===== src/rtl/alu_muldiv_sequencer.sv =====
// Multi-cycle unsigned multiply/divide sequencer that time-shares the external
// 24-bit combinational ALU; results land in Hi/Lo for the mfhi/mflo path.
module alu_muldiv_sequencer #(
  parameter int unsigned WIDTH = 24,
  parameter int unsigned CNT_W = 5
) (
  input  logic             Clock,
  input  logic             Resetn,
  input  logic             Start,
  input  logic             Op,
  input  logic [WIDTH-1:0] OpA,
  input  logic [WIDTH-1:0] OpB,
  output logic             Busy,
  output logic             Done,
  output logic             DivZero,
  output logic [WIDTH-1:0] Hi,
  output logic [WIDTH-1:0] Lo,
  output logic [WIDTH-1:0] AluA,
  output logic [WIDTH-1:0] AluB,
  output logic             AluBNegate,
  output logic [1:0]       AluOp,
  input  logic [WIDTH-1:0] AluResult,
  input  logic             AluCarryOut
);

  localparam logic [CNT_W-1:0] LAST_CNT = CNT_W'(WIDTH - 1);
  localparam logic [1:0]       OP_AND   = 2'b00;
  localparam logic [1:0]       OP_ADD   = 2'b10;

  typedef enum logic [1:0] {
    IDLE = 2'd0,
    ITER = 2'd1,
    DONE = 2'd2
  } state_e;

  state_e           state_q, state_d;
  logic [WIDTH-1:0] hi_q, hi_d;
  logic [WIDTH-1:0] lo_q, lo_d;
  logic [WIDTH-1:0] m_q, m_d;
  logic [CNT_W-1:0] cnt_q, cnt_d;
  logic             op_q, op_d;
  logic             divzero_q, divzero_d;
  logic             busy_q, done_q;

  logic [WIDTH-1:0] shifted_rem;
  logic             sub_ok;

  assign shifted_rem = {hi_q[WIDTH-2:0], lo_q[WIDTH-1]};
  // Hi[MSB] set means the shifted remainder already exceeds any divisor.
  assign sub_ok      = AluCarryOut | hi_q[WIDTH-1];

  // State and datapath registers
  always_ff @(posedge Clock or negedge Resetn) begin
    if (!Resetn) begin
      state_q   <= IDLE;
      hi_q      <= '0;
      lo_q      <= '0;
      m_q       <= '0;
      cnt_q     <= '0;
      op_q      <= 1'b0;
      divzero_q <= 1'b0;
      busy_q    <= 1'b0;
      done_q    <= 1'b0;
    end else begin
      state_q   <= state_d;
      hi_q      <= hi_d;
      lo_q      <= lo_d;
      m_q       <= m_d;
      cnt_q     <= cnt_d;
      op_q      <= op_d;
      divzero_q <= divzero_d;
      busy_q    <= (state_d == ITER);
      done_q    <= (state_d == DONE);
    end
  end

  // Next-state and iteration datapath
  always_comb begin
    state_d   = state_q;
    hi_d      = hi_q;
    lo_d      = lo_q;
    m_d       = m_q;
    cnt_d     = cnt_q;
    op_d      = op_q;
    divzero_d = divzero_q;

    case (state_q)
      IDLE, DONE: begin
        if (Start) begin
          if (Op && (OpB == '0)) begin
            hi_d      = OpA;
            lo_d      = '1;
            divzero_d = 1'b1;
            state_d   = DONE;
          end else begin
            hi_d      = '0;
            lo_d      = OpA;
            m_d       = OpB;
            cnt_d     = '0;
            op_d      = Op;
            divzero_d = 1'b0;
            state_d   = ITER;
          end
        end else if (state_q == DONE) begin
          state_d = IDLE;
        end
      end

      ITER: begin
        cnt_d = cnt_q + CNT_W'(1);
        if (op_q) begin
          if (sub_ok) begin
            hi_d = AluResult;
            lo_d = {lo_q[WIDTH-2:0], 1'b1};
          end else begin
            hi_d = shifted_rem;
            lo_d = {lo_q[WIDTH-2:0], 1'b0};
          end
        end else begin
          if (lo_q[0]) begin
            hi_d = {AluCarryOut, AluResult[WIDTH-1:1]};
            lo_d = {AluResult[0], lo_q[WIDTH-1:1]};
          end else begin
            hi_d = {1'b0, hi_q[WIDTH-1:1]};
            lo_d = {hi_q[0], lo_q[WIDTH-1:1]};
          end
        end
        if (cnt_q == LAST_CNT) begin
          state_d = DONE;
        end
      end

      default: state_d = IDLE;
    endcase
  end

  // ALU drive: the ALU is only borrowed while iterating
  always_comb begin
    AluA       = '0;
    AluB       = '0;
    AluBNegate = 1'b0;
    AluOp      = OP_AND;
    if (state_q == ITER) begin
      AluOp = OP_ADD;
      AluB  = m_q;
      if (op_q) begin
        AluA       = shifted_rem;
        AluBNegate = 1'b1;
      end else begin
        AluA = hi_q;
      end
    end
  end

  assign Busy    = busy_q;
  assign Done    = done_q;
  assign DivZero = divzero_q;
  assign Hi      = hi_q;
  assign Lo      = lo_q;

endmodule


===== config.mk =====
export PLATFORM = ihp-sg13g2
export DESIGN_NAME = alu_muldiv_sequencer
export DESIGN_NICKNAME = d
export VERILOG_FILES = /design/src/rtl/alu_muldiv_sequencer.sv
export SDC_FILE = /design/constraint.sdc
export NUM_CORES = 1
export LEC_CHECK = 0
export BUFFER_PORTS_ARGS = -buffer_cell sg13g2_buf_2
export CORE_MARGIN = 30
export CORE_UTILIZATION = 50
export CTS_CLUSTER_DIAMETER = 120
export CTS_CLUSTER_SIZE = 4
export DETAILED_ROUTE_END_ITERATION = 7
export PLACE_DENSITY = 0.78
export RECOVER_POWER = 100
export SLEW_MARGIN = 10
export SYNTH_ARGS = -nofsm -noshare
export SYNTH_HDL_FRONTEND = slang
export SYNTH_SLANG_ARGS = --single-unit

===== constraint.sdc =====
create_clock -name Clock -period 2.3 [get_ports Clock]
set_input_delay 0.46 -clock Clock [delete_from_list [all_inputs] [get_ports Clock]]
set_output_delay 0.46 -clock Clock [all_outputs]
set_load 0.05 [all_outputs]

# Word-level counts from Yosys, hierarchy flattened
# Index checks and enable logic that the tools add are counted.
op_classes:
  mux: 27
  add_sub_neg: 1
  bitwise_logic: 2
  n_eq_ne: 7
  reduce_logical: 9
op_table:
  columns: ["operator", "count"]
  rows:
  - ["24-bit 2-to-1 mux", 12]
  - ["24-bit one-hot mux with 2 select lines", 2]
  - ["24-bit logical NOT", 1]
  - ["2-bit 2-to-1 mux", 5]
  - ["5-bit 2-to-1 mux", 2]
  - ["5-bit one-hot mux with 2 select lines", 1]
  - ["3-bit AND reduction", 2]
  - ["5-bit by 1-bit adder with 5-bit output (second input constant)", 1]
  - ["5-bit == test (second input constant)", 1]
  - ["2-bit by 1-bit == test with 1-bit output (second input constant)", 2]
  - ["2-bit == test (second input constant)", 2]
  - ["1-bit 2-to-1 mux", 4]
  - ["2-bit != test (second input constant)", 2]
  - ["2-bit one-hot mux with 2 select lines", 1]
  - ["2-bit AND reduction", 2]
  - ["2-bit logical NOT", 1]
  - ["2-bit nonzero test", 1]
  - ["2-bit OR reduction", 1]
  - ["1-bit logical AND", 1]
  - ["1-bit NOT", 1]
  - ["1-bit bitwise OR", 1]
word_totals:
  register_bits: 83
  input_bits: 77
  output_inout_bits: 102
  wordCells: 55

# Longest topological paths before layout
# Gate-level depths: netlist of the first run.
logic_depth:
  word_depth: 6
  ltp_mapped: 7
  depth_no_buf: 6

# Worst setup path after synthesis of the first run
# Ideal clock, no wire load.
synth_path:
  kind: "reg-to-output"
  start: "reg, netlist name Busy"
  end: "out AluB[12]"
  setup_slack_ns: 0.604
  required_ns: 1.840
  arrival_time_ns: 1.236
  path_stages_with_launch: 6
  n_path_buf: 2
  path_cell_list: "dfrbpq_1 -> nand2b_1 -> inv_1 -> buf_2 -> buf_1 -> and2_1"
synth_rtl:
  columns: ["item", "line", "rtl"]
  rows:
  - ["to (decl)", "19", "output logic [WIDTH-1:0] AluB,"]

==> metrics, run 1 <==
CTS Buf Count=17; vias in the first global route=4960; Post-CTS Repair Setup Buffers=0; DRC Markers=0; syn nets=623; minimum clock period=2090 ps; die width=196 µm; Antenna diodes=0; # nets final=850; ys flop type=dfrbpq_1; H-Tree Depth=4; max cap viols=0; drt wl/cell=32.0 µm; final antenna-violating net count=0; Post-CTS Resized=0; final cell count without fillers=786; GR Util All Layers=8.53%; Worst Max-Slew Pin Slew=357 ps; sequential-to-total area share from yosys stat=43.0%; placed cells=754; CTS Root Cell=buf_4; pre-CTS WS=504 ps; failing checks=max-fanout violations; PD cells=827 nW/µm²; Final Hold Viols=0; max-fanout violation count=1; FMAX=0.478 GHz; Hold Slack=290 ps; iteration count of the initial detailed-routing pass=4; maximum clock path buffer count=2; critical path fanouts, max=8; Setup Viol. Count Final=0; Metal3 Use GR=13.9%; Tap Cells=0; vias per cell=6.20; GRT Residual Overflow=0; share of the synthesized area in the top cell type=43.0%; setup_tns=0 ps; CTS tree=built; 1st-iter DRT viols=341; row cnt=35; post-layout util=62.8%; first-pass GRT wire length=37000 µm; Metal2 usage=20.9%; HP Class=in -> reg; Critical Path RT=1840 ps; Setup Skew=5.19 ps; Final Cycle Share=91.0%; Initial Util=51.5%; Hold Buf Count CTS=0; count of warnings emitted by yosys=1; Post-Synthesis Cells=546; Setup crit start kind=flip-flop; area leader, netlist=dfrbpq_1; synthesized flop and latch total=81; synth top area cells=dfrbpq_1 (43%), mux2_1 (22%), nand2_1 (3.8%), a221oi_1 (3.6%), a22oi_1 (2.9%); P_leak=479 nW; grt Metal4 use=0%; unrepaired setup endpoints after global routing=false; setup ws final=206 ps; Routed WL=25200 µm; clk sinks=81; Mapped Area=9230 µm²; final slew viol count=0; Post-Place Cell Area=11000 µm²; gpl congestion=0.589; largest net degree at the start of global routing=17; grt peak-use layer=Metal2; Crit. End Element=output port; Synth cell types=27; die footprint=38400 µm²; clk slew on worst S/H paths=30 ps; initial antenna violation count=0; IO buf count=177; Synth-to-Final Area Change=21.8%; Core ar.=17900 µm²; I/O Pins=179; fin area=11200 µm²; worst rel slew slack=85.7%; Power, Total=9.29 mW; share of cells above drive strength 1=13.2%; critical path type=reg -> out; maximum vdd drop=0.0126 V; WP data arrival=1630 ps; Post-Syn Area per Cell=16.9 µm²; DP HPWL=20900 µm; die extent in y=196 µm; Skew-Pair Late Insertion Delay=340 ps; routed via count=4871; status=complete, but fails checks
## cell families after synthesis
group / synth area share [%]
other: 0.0786
and+or+nand+nor: 15.6
muxes: 22.4
DFF: 43.0
buffers and inverters: 7.27
xor gates and xnor gates: 0.629
AOI/OAI and AO/OA: 11.0
## critical path, cell delays in order (launching register included)
cell and delay [ps]:
dfrbpq_1 220, nand2b_1 190, buf_1 180, buf_1 190
buf_1 190, a21oi_1 90, buf_1 230
## metal layers
layer	wire, µm	vias up
Metal1	-	2450
Metal2	13000	2274
Metal3	11500	145
Metal4	617	2
Metal5	6	-
## sequential cells by signal (all words and copies together), names as in the netlist
| signal | flops |
|---|---|
| cnt_q | 5 |
| Hi | 24 |
| op_q | 1 |
| Busy | 1 |
| Done | 1 |
| Lo | 24 |
| DivZero | 1 |
| m_q | 24 |
## cell usage in the layout, fill, tap and decap left out, drive strengths merged, types with 3 or more instances in the layout
cell	instances
a21oi	27
a221oi	23
a22oi	25
and2	22
buf	274
dfrbpq	81
inv	52
mux2	114
nand2	49
nand2b	27
nand3	19
nand4	3
nor2	14
nor2b	3
nor3	26
nor4	4
o21ai	17
## area by class of cell
cell class                      instances  area (µm²)
Fill cell                             952        6670
Multi-Input combinational cell        378        4570
Sequential cell                        81        3970
Timing Repair Buffer                  257        2020
Clock buffer                           17         392
Inverter                               37         201
Clock inverter                         15        81.6
Tie cell                                1        7.26
## power by group
group	total [mW]	switching, mW	internal [mW]
sequential	3.29	0.388	2.90
clock	0.937	0.393	0.544
combinational	5.07	3.34	1.73
## synth_stat cells (18+ instances only)
cell type and instances:
a221oi_1 23, a22oi_1 25, nand2_1 48, buf_1 26, dfrbpq_1 81, nor3_1 25
a21oi_1 27, nand3_1 19, nand2b_1 27, mux2_1 114, buf_2 18, and2_1 22
inv_1 37
## path summary, 6_finish.rpt
path / from / end / slack [ps] / cells after the start
max in group asynchronous: Resetn / Lo[17]$_DFFE_PN0P_ / 1060 / 4
min: OpA[13] / Hi[13]$_DFFE_PN0P_ / 290 / 3
max reg2reg: Busy$_DFF_PN0_ / Hi[12]$_DFFE_PN0P_ / 540 / 8
max: Busy$_DFF_PN0_ / AluA[11] / 210 / 6
min in group asynchronous: Resetn / Hi[3]$_DFFE_PN0P_ / 430 / 1
min reg2reg: DivZero$_DFFE_PN0P_ / DivZero$_DFFE_PN0P_ / 310 / 2
No activity file was read; power rests on OpenSTA's default activity.
==> inputs of run 2 (changes only) <==
Settings changed: RECOVER_POWER 100 to 25.
==> run 2 against run 1 <==
  * The run still ends with max-fanout violations unresolved
  * Register-to-register slack about the same
  * Via count decreased by 0.68%
  * Power is 2.3% higher
  * Core utilization up 1.1 points
  * Clock-buffer cell count unchanged
==> metrics, run 2 (synthesis gave the netlist of run 1 again) <==
status=complete, but fails checks; failing checks=max-fanout violations; Setup crit start kind=flip-flop; # nets final=850; clk sinks=81; Metal3 routed WL=11600 µm; Comb pwr share=55.5%; Reg power frac=34.6%; row cnt=35; vias in the first global route=4960; FF-to-FF End=Hi[12]$_DFFE_PN0P_; Initial Util=51.5%; GR Util All Layers=8.53%; Worst Max-Slew Pin Slew=350 ps; Post-CTS Repair Setup Buffers=0; initial antenna violation count=0; CTS Root Cell=buf_4; DP HPWL=20900 µm; final antenna-violating net count=0; Setup Viol. Count Final=0; critical path fanouts, max=8; switching share of power=43.4%; clk slew on worst S/H paths=30 ps; CP max stage cell=dfrbpq_1; Crit path max-delay family=buffers and inverters; Final Hold Viols=0; routed via count=4838; max incr delay on CP=220 ps; Crit path top cell by count=buf_1; die footprint=38400 µm²; largest net degree at the start of global routing=17; Hold Buf Count CTS=0; worst rel slew slack=86.0%; Antenna diodes=0; iteration count of the initial detailed-routing pass=4; maximum vdd drop=0.0114 V; Setup Skew=5.08 ps; PD cells=832 nW/µm²; reg2reg setup slack=530 ps; minimum clock period=2050 ps; Critical Path Start=Busy$_DFF_PN0_; Synth-to-Final Area Change=23.8%; Post-CTS Resized=0; Sw Pwr=4.13 mW; 1st-iter DRT viols=405; crit-path cells=nand2b_1 > buf_1 > buf_1 > buf_1 > a21oi_1 > buf_2; drt wl/cell=32.2 µm; most frequent cells in the layout=buf_2 (179), mux2_1 (114), dfrbpq_1 (81); DRT Metal2 WL=12900 µm; IO buf count=177; placed cells=754; max-fanout violation count=1; Critical Path RT=1840 ps; commonest non-fill, non-tap cell in the layout=buf_2; FMAX=0.487 GHz; end point of the critical path=AluA[22]; vias per cell=6.16; final slew viol count=0; Crit. End Element=output port; unrepaired setup endpoints after global routing=false; HP Class=in -> reg; Post-Place Cell Area=11000 µm²; CTS Buf Count=17; Power, Total=9.51 mW; critical path type=reg -> out; first-pass GRT wire length=37000 µm; FF-to-FF Start=Busy$_DFF_PN0_; Skew-Pair Late Insertion Delay=340 ps; share of cells above drive strength 1=25.6%; max cap viols=0; die extent in y=196 µm; gpl congestion=0.589; highest metal used=Metal4; CTS tree=built; WP data arrival=1590 ps; P_int=5.38 mW; Routed WL=25300 µm; DRC Markers=0; H-Tree Depth=4; R2R cell count=8; Core ar.=17900 µm²; setup_tns=0 ps; die width=196 µm; crit path buf inv count=4; final cell count without fillers=786; P_leak=479 nW; Final Cycle Share=89.2%; clock power share=9.8%; WL Metal4=788 µm; fin area=11400 µm²; I/O Pins=179; post-layout util=63.8%; Tap Cells=0; Crit. path cell count=6; maximum clock path buffer count=2; GRT Residual Overflow=0
==> run 2: changes by cell type in the layout (fill, tap and decap cells not counted) <==
cell,change
nor3_2,+1
nor2_1,-1
buf_1,-95
buf_2,+94
nor2_2,+1
nor3_1,-1
buf_4,+1
==> run 2: worst min path at each step <==
| stage | slack [ps] | endpoint | depth (start not counted) | startpoint |
|---|---|---|---|---|
| final | 290 | Hi[13]$_DFFE_PN0P_ | 3 | OpA[13] |
| after global routing | 270 | Hi[13]$_DFFE_PN0P_ | 3 | OpA[13] |
| after CTS | 280 | m_q[18]$_DFFE_PN0P_ | 3 | OpB[18] |
| after detailed placement | 300 | DivZero$_DFFE_PN0P_ | 2 | DivZero$_DFFE_PN0P_ |
| after global placement | 290 | DivZero$_DFFE_PN0P_ | 2 | DivZero$_DFFE_PN0P_ |
| after floorplan | 280 | m_q[18]$_DFFE_PN0P_ | 2 | m_q[18]$_DFFE_PN0P_ |
==> run 2: layer usage <==
layer,vias up,global-route usage [%]
Metal5,-,0
Metal4,0,0
Metal3,136,13.9
Metal2,2248,20.9
Metal1,2454,-
==> run 2: cell type report <==
class,count,area (µm²)
clock buffers,17,392
clock inverters,15,81.6
tie cells,1,7.26
repair buffers,257,2200
inverters,37,201
multi-input cells,378,4580
fillers,910,6480
flip-flops and latches,81,3970
==> run 2: worst register-to-register path: stages (launching register included) <==
cell	delay [ps]
dfrbpq_1	220
nand2b_1	190
inv_1	200
buf_1	220
buf_1	220
buf_1	210
buf_1	220
a22oi_1	110
nand2_1	60
==> run 2: power groups by stage <==
| stage | clock (mW) | sequential [mW] | combinational (mW) |
|---|---|---|---|
| 2_1_floorplan | 0 | 3.86 | 3.19 |
| 4_1_cts | 0.950 | 3.29 | 5.32 |
| 5_1_grt | 1.01 | 3.36 | 5.62 |
| 6_report | 0.936 | 3.29 | 5.28 |
| 3_5_place_dp | 0 | 3.30 | 5.30 |
| 3_3_place_gp | 0 | 3.28 | 5.21 |
==> run 2: per-stage QoR <==
stage	hold slack (ps)	worst slack, ps
detailed placement	298	504
floorplan	279	604
global route	267	106
global placement	290	581
finish	290	249
CTS	283	231
==> inputs of run 3 (changes only) <==
==> constraint.sdc (replaced) <==
create_clock -name Clock -period 2.3 [get_ports Clock]
set_input_delay 0.575 -clock Clock [delete_from_list [all_inputs] [get_ports Clock]]
set_output_delay 0.575 -clock Clock [all_outputs]
set_load 0.05 [all_outputs]
==> run 3 against run 2 <==
  * Via count rose by 0.64%
  * Sequential cell count did not move
  * Setup slack got worse by 38 ps
  * Hold slack improved by 14 ps
  * Power rose by 0.25%
  * The run still ends with max-fanout violations unresolved
  * Critical path type unchanged
  * Wire length rose by 1.8%
  * Critical path depth did not move
  * Sequential share of layout area fell by 0.088 points
  * Cell area rose by 0.25%
==> metrics, run 3 (synthesis gave the netlist of run 1 again) <==
WP data arrival=1510 ps; Post-CTS Resized=0; Critical Path RT=1730 ps; register area=3970 µm²; clk slew on worst S/H paths=30 ps; GRT Residual Overflow=0; maximum clock path buffer count=2; die width=196 µm; Worst Max-Slew Pin Slew=356 ps; I/O Pins=179; max cap viols=0; share of cells above drive strength 1=25.3%; Crit. End Element=output port; critical path fanouts, max=8; # nets final=855; placed cells=759; Setup Viol. Count Final=0; Core ar.=17900 µm²; fin area=11500 µm²; final antenna-violating net count=0; Initial Util=51.5%; final slew viol count=0; CTS Buf Count=17; DRC Markers=0; commonest non-fill, non-tap cell in the layout=buf_2; FF-to-FF End=Lo[7]$_DFFE_PN0P_; setup ws final=211 ps; multi-input logic area=4580 µm²; Setup crit start kind=flip-flop; Post-Place Cell Area=11000 µm²; CTS tree=built; die footprint=38400 µm²; P_leak=475 nW; die extent in y=196 µm; Antenna diodes=0; Routed WL=25700 µm; crit-path cells=nand2b_1 > buf_1 > buf_2 > buf_1 > a21oi_1 > buf_2; end point of the critical path=AluA[22]; reg2reg setup slack=550 ps; largest net degree at the start of global routing=17; vias per cell=6.16; Hold Buf Count CTS=0; Post-CTS Repair Setup Buffers=0; failing checks=max-fanout violations; Skew-Pair Late Insertion Delay=330 ps; drt wl/cell=32.5 µm; iteration count of the initial detailed-routing pass=4; gpl congestion=0.587; routed via count=4869; CP max stage cell=dfrbpq_1; unrepaired setup endpoints after global routing=false; Power, Total=9.54 mW; max-fanout violation count=1; FF-to-FF Start=op_q$_DFFE_PN0P_; Setup Skew=3.12 ps; 1st-iter DRT viols=253; status=complete, but fails checks; Critical Path Start=Busy$_DFF_PN0_; final cell count without fillers=791; vias in the first global route=4950; worst rel slew slack=85.8%; PD cells=832 nW/µm²; initial antenna violation count=0; max incr delay on CP=210 ps; clk sinks=81; H-Tree Depth=4; minimum clock period=2090 ps; CTS Root Cell=buf_4; maximum vdd drop=0.0126 V; pre-CTS WS=275 ps; Final Hold Viols=0; Tap Cells=0; DP HPWL=21300 µm; setup_tns=0 ps; IO buf count=177; Synth-to-Final Area Change=24.2%; GR Util All Layers=8.66%; HP Class=reg -> reg; fill count=936; Final Cycle Share=90.8%; row cnt=35; most frequent cells in the layout=buf_2 (179), mux2_1 (114), buf_1 (83); first-pass GRT wire length=37400 µm; FMAX=0.479 GHz; critical path type=reg -> out; R2R cell count=6
run 3: cell types whose count changed in the layout (fill, tap and decap cells not counted), sizes merged:
cell  before  now
buf      274  279
run 3: area by class of cell:
class	count	share of cell area, %
clock buffers	17	3.42
tie cells	1	0.0633
multi-input cells	378	40.0
clock inverters	15	0.712
repair buffers	262	19.4
flip-flops and latches	81	34.6
inverters	37	1.76
run 3: worst min-delay path by stage:
stage,from,end,cells past startpoint
after floorplan,m_q[18]$_DFFE_PN0P_,m_q[18]$_DFFE_PN0P_,2
after global placement,m_q[18]$_DFFE_PN0P_,m_q[18]$_DFFE_PN0P_,2
after detailed placement,m_q[21]$_DFFE_PN0P_,m_q[21]$_DFFE_PN0P_,2
after CTS,m_q[21]$_DFFE_PN0P_,m_q[21]$_DFFE_PN0P_,2
after global routing,m_q[23]$_DFFE_PN0P_,m_q[23]$_DFFE_PN0P_,1
final,m_q[20]$_DFFE_PN0P_,m_q[20]$_DFFE_PN0P_,2
run 3: power breakdown:
group	internal [mW]	total [mW]	switching, mW
registers	2.90	3.30	0.401
clock network	0.544	0.947	0.403
logic	1.93	5.29	3.36
total	5.37	9.54	4.16
run 3: through the flow:
stage	util, %	hold slack [ps]
2_1_floorplan	-	279
3_3_place_gp	61.4	290
3_5_place_dp	61.4	293
4_1_cts	64.0	305
5_1_grt	64.0	324
6_report	64.0	304
run 3: metal layers:
layer   track usage (%)  wire length [µm]
Metal5                0                 0
Metal4            0.125              1020
Metal3             14.0             11700
Metal2             21.3             13000
run 3: worst max-delay path, delay by kind of cell, from the launching register on:
kind,cells,cell delay (ps)
AOI/OAI and AO/OA,1,120
buffers and inverters,4,680
DFF,1,210
and+or+nand+nor,1,170
